==> config.mk <==
export PLATFORM = asap7
export DESIGN_NAME = netdma_irq_moderator
export DESIGN_NICKNAME = d
export VERILOG_FILES = /design/src/rtl/netdma_irq_moderator.sv
export SDC_FILE = /design/constraint.sdc
export NUM_CORES = 1
export LEC_CHECK = 0
export BUFFER_PORTS_ARGS = -buffer_cell BUFx2_ASAP7_75t_R
export CAP_MARGIN = 30
export CORE_MARGIN = 1
export CORE_UTILIZATION = 45
export CORNER = WC
export CTS_CLUSTER_SIZE = 10
export DETAILED_ROUTE_END_ITERATION = 10
export SLEW_MARGIN = 5
export SYNTH_ARGS = -nofsm -noshare
export SYNTH_HDL_FRONTEND = slang
export SYNTH_SLANG_ARGS = --single-unit
==> constraint.sdc <==
# times in ps, capacitances in fF
create_clock -name clk_i -period 900 [get_ports clk_i]
set_input_delay 0 -clock clk_i [delete_from_list [all_inputs] [get_ports clk_i]]
set_output_delay 0 -clock clk_i [all_outputs]
set_load 5 [all_outputs]
==> src/rtl/netdma_irq_moderator.sv <==
// netdma interrupt coalescing: per-channel event batching with a count
// threshold and a holdoff timeout, one level irq per batch, held until ack.

module netdma_irq_chan #(
    parameter int CNT_WIDTH   = 8,
    parameter int TIMER_WIDTH = 16,
    parameter int PRESCALER   = 125
) (
    input  logic                   clk_i,
    input  logic                   rst_i,
    input  logic                   enable_i,
    input  logic                   event_i,
    input  logic                   ack_i,
    input  logic [CNT_WIDTH-1:0]   cnt_thresh_i,
    input  logic [TIMER_WIDTH-1:0] timeout_i,
    output logic                   irq_o,
    output logic [CNT_WIDTH-1:0]   batch_cnt_o
);

    localparam int PS_W = (PRESCALER > 1) ? $clog2(PRESCALER) : 1;
    localparam logic [PS_W-1:0] PS_LAST = PS_W'(PRESCALER - 1);

    typedef enum logic [1:0] {
        S_IDLE,
        S_COLLECT,
        S_FIRE
    } state_e;

    state_e                 state_q, state_d;
    // cnt_q is the batch count in COLLECT and the carried-over count in FIRE.
    logic [CNT_WIDTH-1:0]   cnt_q, cnt_d;
    logic [CNT_WIDTH-1:0]   batch_q, batch_d;
    logic [TIMER_WIDTH-1:0] timer_q, timer_d;
    logic [PS_W-1:0]        prescale_q, prescale_d;
    logic                   irq_q, irq_d;

    logic [CNT_WIDTH-1:0]   thresh_eff;
    logic [CNT_WIDTH-1:0]   cnt_inc;
    logic [TIMER_WIDTH-1:0] timer_inc;
    logic                   ps_wrap;
    logic                   timeout_hit;

    // Shared datapath terms: effective threshold, saturating count, timer advance.
    always_comb begin
        thresh_eff  = (cnt_thresh_i == '0) ? CNT_WIDTH'(1) : cnt_thresh_i;
        cnt_inc     = (event_i && cnt_q != '1) ? cnt_q + CNT_WIDTH'(1) : cnt_q;
        ps_wrap     = (prescale_q == PS_LAST);
        timer_inc   = (ps_wrap && timer_q != '1) ? timer_q + TIMER_WIDTH'(1) : timer_q;
        // Compare against the post-tick value so the irq lands exactly
        // timeout*PRESCALER cycles after the first event, plus one.
        timeout_hit = (timeout_i != '0) && (timer_inc >= timeout_i);
    end

    // Next-state and datapath update for the IDLE/COLLECT/FIRE controller.
    always_comb begin
        // NOTE: every variable gets a default before the case so no path
        // leaves one unassigned, which would otherwise infer a latch.
        state_d    = state_q;
        cnt_d      = cnt_q;
        batch_d    = batch_q;
        timer_d    = timer_q;
        prescale_d = prescale_q;
        irq_d      = irq_q;

        if (!enable_i) begin
            state_d    = S_IDLE;
            cnt_d      = '0;
            timer_d    = '0;
            prescale_d = '0;
            irq_d      = 1'b0;
        end else begin
            case (state_q)
                S_IDLE: begin
                    if (event_i) begin
                        timer_d    = '0;
                        prescale_d = '0;
                        if (thresh_eff == CNT_WIDTH'(1)) begin
                            state_d = S_FIRE;
                            irq_d   = 1'b1;
                            batch_d = CNT_WIDTH'(1);
                            cnt_d   = '0;
                        end else begin
                            state_d = S_COLLECT;
                            cnt_d   = CNT_WIDTH'(1);
                        end
                    end
                end
                S_COLLECT: begin
                    if (cnt_inc >= thresh_eff || timeout_hit) begin
                        state_d    = S_FIRE;
                        irq_d      = 1'b1;
                        batch_d    = cnt_inc;
                        cnt_d      = '0;
                        timer_d    = '0;
                        prescale_d = '0;
                    end else begin
                        cnt_d      = cnt_inc;
                        timer_d    = timer_inc;
                        prescale_d = ps_wrap ? '0 : prescale_q + PS_W'(1);
                    end
                end
                S_FIRE: begin
                    cnt_d = cnt_inc;
                    if (ack_i) begin
                        irq_d      = 1'b0;
                        timer_d    = '0;
                        prescale_d = '0;
                        // A carried-over batch already at threshold fires
                        // again from COLLECT after its single low cycle.
                        state_d    = (cnt_inc == '0) ? S_IDLE : S_COLLECT;
                    end
                end
                default: begin
                    state_d = S_IDLE;
                    irq_d   = 1'b0;
                    cnt_d   = '0;
                end
            endcase
        end
    end

    // State registers with synchronous reset taking priority.
    always_ff @(posedge clk_i) begin
        // NOTE: sequential state uses non-blocking assignments so every
        // register samples the pre-edge values of its neighbours.
        if (rst_i) begin
            state_q    <= S_IDLE;
            cnt_q      <= '0;
            batch_q    <= '0;
            timer_q    <= '0;
            prescale_q <= '0;
            irq_q      <= 1'b0;
        end else begin
            state_q    <= state_d;
            cnt_q      <= cnt_d;
            batch_q    <= batch_d;
            timer_q    <= timer_d;
            prescale_q <= prescale_d;
            irq_q      <= irq_d;
        end
    end

    assign irq_o       = irq_q;
    assign batch_cnt_o = batch_q;

endmodule

module netdma_irq_moderator #(
    parameter int CNT_WIDTH   = 8,
    parameter int TIMER_WIDTH = 16,
    parameter int PRESCALER   = 125
) (
    input  logic                   clk_i,
    input  logic                   rst_i,
    input  logic                   tx_enable_i,
    input  logic                   rx_enable_i,
    input  logic                   tx_event_i,
    input  logic                   rx_event_i,
    input  logic                   tx_ack_i,
    input  logic                   rx_ack_i,
    input  logic [CNT_WIDTH-1:0]   tx_cnt_thresh_i,
    input  logic [CNT_WIDTH-1:0]   rx_cnt_thresh_i,
    input  logic [TIMER_WIDTH-1:0] tx_timeout_i,
    input  logic [TIMER_WIDTH-1:0] rx_timeout_i,
    output logic                   tx_irq_o,
    output logic                   rx_irq_o,
    output logic [CNT_WIDTH-1:0]   tx_batch_cnt_o,
    output logic [CNT_WIDTH-1:0]   rx_batch_cnt_o
);

    netdma_irq_chan #(
        .CNT_WIDTH  (CNT_WIDTH),
        .TIMER_WIDTH(TIMER_WIDTH),
        .PRESCALER  (PRESCALER)
    ) u_tx (
        .clk_i       (clk_i),
        .rst_i       (rst_i),
        .enable_i    (tx_enable_i),
        .event_i     (tx_event_i),
        .ack_i       (tx_ack_i),
        .cnt_thresh_i(tx_cnt_thresh_i),
        .timeout_i   (tx_timeout_i),
        .irq_o       (tx_irq_o),
        .batch_cnt_o (tx_batch_cnt_o)
    );

    netdma_irq_chan #(
        .CNT_WIDTH  (CNT_WIDTH),
        .TIMER_WIDTH(TIMER_WIDTH),
        .PRESCALER  (PRESCALER)
    ) u_rx (
        .clk_i       (clk_i),
        .rst_i       (rst_i),
        .enable_i    (rx_enable_i),
        .event_i     (rx_event_i),
        .ack_i       (rx_ack_i),
        .cnt_thresh_i(rx_cnt_thresh_i),
        .timeout_i   (rx_timeout_i),
        .irq_o       (rx_irq_o),
        .batch_cnt_o (rx_batch_cnt_o)
    );

endmodule

==> results of run 1 <==
-- worst min-delay path by stage --
| stage | from | end | cells after the start |
|---|---|---|---|
| 5_1_grt | rx_ack_i | u_rx.state_q[1] | 5 |
| 3_5_place_dp | tx_ack_i | u_tx.state_q[1] | 3 |
| 4_1_cts | rx_ack_i | u_rx.state_q[1] | 5 |
| 3_3_place_gp | tx_ack_i | u_tx.state_q[1] | 3 |
| 2_1_floorplan | tx_ack_i | u_tx.state_q[1] | 2 |
| 6_report | rx_ack_i | u_rx.state_q[1] | 5 |
-- kinds of logic after synthesis --
group	after synthesis	share of synthesized area
AND/OR/NAND/NOR	368	0.325
AO/OA/AOI/OAI	270	0.290
buffers and inverters	161	0.0954
flip-flops	84	0.224
XOR/XNOR	40	0.0589
adder cells (fa/ha/maj)	5	0.00601
-- state kept, by name (all words and copies together), names as in the netlist --
signal,count
u_rx.batch_cnt_o,8
u_rx.cnt_q,8
u_rx.irq_o,1
u_rx.prescale_q,7
u_rx.state_q,2
u_rx.timer_q,16
u_tx.batch_cnt_o,8
u_tx.cnt_q,8
u_tx.irq_o,1
u_tx.prescale_q,7
u_tx.state_q,2
u_tx.timer_q,16
-- layout by cell type (no fill, tap or decap), drive strengths merged, types with 22 or more instances in the layout --
master / instances
INV: 90
OR2: 26
AND3: 37
AO21: 45
OAI21: 30
OA21: 84
OR3: 57
OR4: 36
AND4: 22
NAND2: 46
NOR2: 57
XNOR2: 23
BUF: 137
DFFHQN: 84
OA211: 29
AND2: 47
-- per-layer routing --
layer	wire [microns]	vias to the layer above	global-route usage
M2	926	4625	0.203
M1	-	3445	-
M4	112	66	0.0162
M5	59	0	0.0195
M3	1140	317	0.189
M6	0	0	0
M7	0	-	0
-- stage by stage --
step	instances	setup WS, ps	area, sq um
global route	1108	18.6	117
global placement	1077	54.8	114
finish	1108	42.0	117
floorplan	928	133	109
detailed placement	1077	53.2	114
CTS	1108	45.7	117
-- worst max-delay path, cell delays in order, from the launching register on --
cell and delay, ps:
DFFHQNx1 103, OR5x1 77, OR5x1 126, BUFx3 62
NOR2x1 39, OR3x1 40, AOI21x1 15, OA211x2 56
OA21x2 39, AOI21x1 31, AND3x2 82, BUFx2 75
OA22x2 46, OA211x2 37
-- final cells by class --
type / instances / area, sq um
tap: 114 / 3.32
multi-input combinational: 683 / 74.3
timing repair buffer: 123 / 9.14
sequential: 84 / 24.5
fill: 1279 / 121
inverter: 88 / 3.85
clock buffer: 14 / 2.00
clock inverter: 2 / 0.219
-- power by group --
group,switching [W],leakage [nW],internal [W]
clock,0.0000331,40.9,0.0000345
combinational,0.0000175,1270,0.0000138
sequential,0.000000805,211,0.0000869
total,0.0000515,1520,0.000135
-- timing repair --
item	in CTS	in global routing
endpoints found under the hold margin	17	0
hold buffers	15	0
gates resized for setup	0	0
==> run summary, run 1 <==
Core Footprint: 239 sq um
kind of critical path: flip-flop to flip-flop
worst flop-to-flop path endpoint: u_rx.cnt_q[0]
Max Fclk: 1170 MHz
sequential share of the synthesized area: 0.224
CTS max path bufs: 2
final hold vios: 0
router iterations before antenna repair: 4
count leader, synth: INVx1
# rows: 57
Worst EP arrival: 933 ps
Async S/R FF share, synth: 0
largest area contributor in the netlist: DFFHQNx1
overall global routing resource usage: 0.0887
Yosys top cell area share: 0.224
Reg clk slew, reported paths: 44 ps
Rel. slew slack: 0.266
Clock Latency Late Sink: 98 ps
Worst setup SP type: flip-flop
GRT overflow: 0
Leak: 1520 nW
Req. time, crit path: 975 ps
endpoints failing setup: 0
Routed wire per std cell: 2.02 microns
H-tree level count: 3
Synth area leaders: DFFHQNx1 22%, OA21x2 7.9%, OR3x1 4.6%
die area: 309 sq um
I/O Buffers: 73
Final TNS setup: 0 ps
dpl hpwl: 1680 microns
fin util: 0.492
hold_ws: 5.26 ps
CTS sink cnt: 84
maxcap violations: 0
status: complete, no violations
Chip Height: 17.6 microns
min Tclk post-route: 858 ps
post-synthesis instance total: 928
global-route wire length before repair: 3630 microns
CP Launch Point: u_rx.timer_q[3]
DR DRC count: 0
gpl congestion: 0.560
postcts setup bufs: 0
total clock buffers created by CTS: 9
crit-path max FO: 15
nets: 1045
Hold Crit Class: input port to flip-flop
mean post-synth cell area: 0.118 sq um
share of cells above drive strength 1: 0.396
Synth Register Bits: 84
total I/O pin count: 74
Area Overhead vs Synth: 7.44%
final clock skew: 7.91 ps
R2R depth: 13
Period Utilization, post-route: 0.953
n_diodes: 0
Critical Path Sink: u_rx.cnt_q[0]
Vias/cell: 7.63
R2R setup slack: 42 ps
DR vias: 8453
Iteration-0 DRC Markers: 167
CP endpoint kind: flip-flop
starting density of the core: 0.458
Post-Route WL: 2240 microns
Pins Over Slew Limit: 0
Cell variety after synth: 48
VDD IR-drop max: 0.806 mV
Warnings, synthesis: 1
Die Wd: 17.6 microns
Worst-Margin Slew: 235 ps
reg2reg start: u_rx.timer_q[3]
pwr/cell area: 1600 nW/um^2
Detail Route Antenna Nets: 0
Synthesized Nets: 984
vias in the first global route: 7770
predominant post-synthesis flop cell: DFFHQNx1
Root Driver: BUFx4
largest net degree at the start of global routing: 39
Mapped Area: 109 sq um
RSZ-0062 raised after global routing: false
total power: 0.000188 W
CTS tree: built
most frequent cells after synthesis: 88 x INVx1, 84 x DFFHQNx1, 84 x OA21x2, 57 x OR3x1, 52 x BUFx2
Note: power is estimated with default switching activity, not from simulation.
==> inputs of run 2 (changes only) <==
Settings changed: BUFFER_PORTS_ARGS -buffer_cell BUFx2_ASAP7_75t_R to -buffer_cell BUFx4_ASAP7_75t_R, CTS_CLUSTER_SIZE 10 to 25, SETUP_SLACK_MARGIN from default to 50.0.
==> run 2 against run 1 <==
Effect of this change: first-iteration DRC count fell by 16%; critical path depth decreased by 1; clock power increased by 9.3%; non-clock buffer count up 12; clock skew shrank 0.31 ps; maximum frequency increased by 3.5%; worst setup slack better by 29 ps; die area stayed put; sequential share of layout area fell by 0.60 points; total power is 4.5% higher; critical endpoint is now u_tx.batch_cnt_o[0].
==> run summary, run 2 (synthesized netlist as in run 1, its figures left out) <==
Clock Latency Late Sink: 97 ps
Worst EP arrival: 921 ps
Seq pwr share: 0.447
R2R setup slack: 71 ps
Post-Layout Cell Count: 1119
Detail Route Antenna Nets: 0
maxcap violations: 0
Hold Crit Class: input port to flip-flop
Vias/cell: 7.64
Pins Over Slew Limit: 0
kind of critical path: flip-flop to flip-flop
nets: 1057
global-route wire length before repair: 3710 microns
DR DRC count: 0
Reg clk slew, reported paths: 42 ps
min Tclk post-route: 829 ps
final hold vios: 0
share of cells above drive strength 1: 0.404
pwr/cell area: 1630 nW/um^2
switch share: 0.249
status: complete, no violations
router iterations before antenna repair: 3
CTS max path bufs: 2
gpl congestion: 0.562
largest registers: u_rx.timer_q x16, u_tx.timer_q x16
# rows: 57
total clock buffers created by CTS: 9
endpoints failing setup: 0
VDD IR-drop max: 0.836 mV
n_diodes: 0
Final TNS setup: 0 ps
CTS sink cnt: 84
Leak: 1630 nW
Chip Height: 17.6 microns
Routed wire per std cell: 2.01 microns
die area: 309 sq um
Root Driver: BUFx4
combinational power share: 0.177
cell-internal power: 0.000146 W
H-tree level count: 3
vias in the first global route: 7889
CP endpoint kind: flip-flop
reg2reg start: u_tx.timer_q[9]
dpl hpwl: 1700 microns
starting density of the core: 0.458
Rel. slew slack: 0.304
overall global routing resource usage: 0.0897
Worst Hold Endpoint: u_tx.state_q[1]
FF+latch area: 24.5 sq um
Area Overhead vs Synth: 10.6%
placed cell count: 1083
Post-Route WL: 2250 microns
RSZ-0062 raised after global routing: true
commonest non-fill, non-tap cell in the layout: INVx1
worst flop-to-flop path endpoint: u_tx.batch_cnt_o[0]
largest net degree at the start of global routing: 39
Net Sw Power: 0.0000490 W
Max Fclk: 1210 MHz
crit-path max FO: 19
I/O Buffers: 73
Period Utilization, post-route: 0.921
Clk pwr share: 0.376
Fill cells: 1322
DR vias: 8548
WHS Path Cells: 6
total I/O pin count: 74
most frequent cells in the layout: 88 x INVx1, 84 x OA21x2, 84 x DFFHQNx1
hold_ws: 9.35 ps
final clock skew: 7.60 ps
Worst setup SP type: flip-flop
Iteration-0 DRC Markers: 140
GRT overflow: 0
Core Footprint: 239 sq um
Die Wd: 17.6 microns
HP Start: tx_ack_i
area of the multi-input gates: 74.4 sq um
R2R depth: 12
Worst-Margin Slew: 223 ps
CTS tree: built
Req. time, crit path: 992 ps
[run 2: cell types whose count changed in the layout (fill, tap and decap cells not counted), sizes merged]
| cell | delta |
|---|---|
| INV | -2 |
| BUF | +13 |
[run 2: metrics by stage]
stage | area [sq um] | total power (W) | utilization | worst slack (ps)
finish | 121 | 0.000197 | 0.506 | 70.8
global route | 121 | 0.000202 | 0.506 | 47.7
CTS | 120 | 0.000197 | 0.503 | 60.6
detailed placement | 116 | 0.000126 | 0.488 | 69.5
global placement | 116 | 0.000126 | 0.488 | 71.8
floorplan | 109 | 0.000117 | - | 133
[run 2: power groups by stage]
stage / Combinational [W] / Clock [W] / Sequential, W
CTS: 0.0000347 / 0.0000747 / 0.0000880
finish: 0.0000348 / 0.0000740 / 0.0000880
floorplan: 0.0000258 / 0 / 0.0000913
global placement: 0.0000338 / 0 / 0.0000918
detailed placement: 0.0000338 / 0 / 0.0000918
global route: 0.0000364 / 0.0000777 / 0.0000880
[run 2: layout make-up]
type                    instances  share of cell area
flip-flops and latches         84               0.203
multi-input cells             683               0.616
repair buffers                135               0.101
clock buffers                  15              0.0205
well taps                     114              0.0275
inverters                      88              0.0319
[run 2: worst max-delay path: stages, from the launching register on]
cell and delay (ps):
DFFHQNx1 111, OR4x1 84, NOR2x1 52, BUFx3 65, NOR3x2 38, XOR2x2 68, XOR2x1 35, AND4x1 54
AND4x1 46, AO221x2 98, NAND2x2 44, OR4x1 63, OA211x2 55
[run 2: routing by layer]
| metal | wire length [microns] | up-vias | global-route usage | part of all wire |
|---|---|---|---|---|
| M1 | - | 3467 | - | - |
| M2 | 932 | 4719 | 0.209 | 0.41 |
| M3 | 1140 | 298 | 0.189 | 0.51 |
| M4 | 116 | 64 | 0.0185 | 0.052 |
| M5 | 54 | 0 | 0.0174 | 0.024 |
| M6 | 0 | 0 | 0 | 0 |
| M7 | 0 | - | 0 | 0 |
[run 2: worst max path at each step]
| stage | startpoint | to | slack (ps) | depth (start not counted) |
|---|---|---|---|---|
| 3_3_place_gp | u_tx.timer_q[5] | u_tx.timer_q[12] | 72 | 12 |
| 2_1_floorplan | u_tx.prescale_q[4] | u_tx.timer_q[9] | 133 | 13 |
| 6_report | u_tx.timer_q[9] | u_tx.batch_cnt_o[0] | 71 | 12 |
| 5_1_grt | u_tx.timer_q[9] | u_tx.batch_cnt_o[0] | 48 | 12 |
| 3_5_place_dp | u_rx.timer_q[4] | u_rx.timer_q[8] | 70 | 13 |
| 4_1_cts | u_tx.timer_q[5] | u_tx.timer_q[12] | 61 | 12 |
[run 2: repair_timing]
item,CTS,global route
endpoints found under the hold margin,19,2
setup buffers,0,6
hold buffers,14,1
endpoints found under the setup margin,0,17
gates resized for setup,0,2
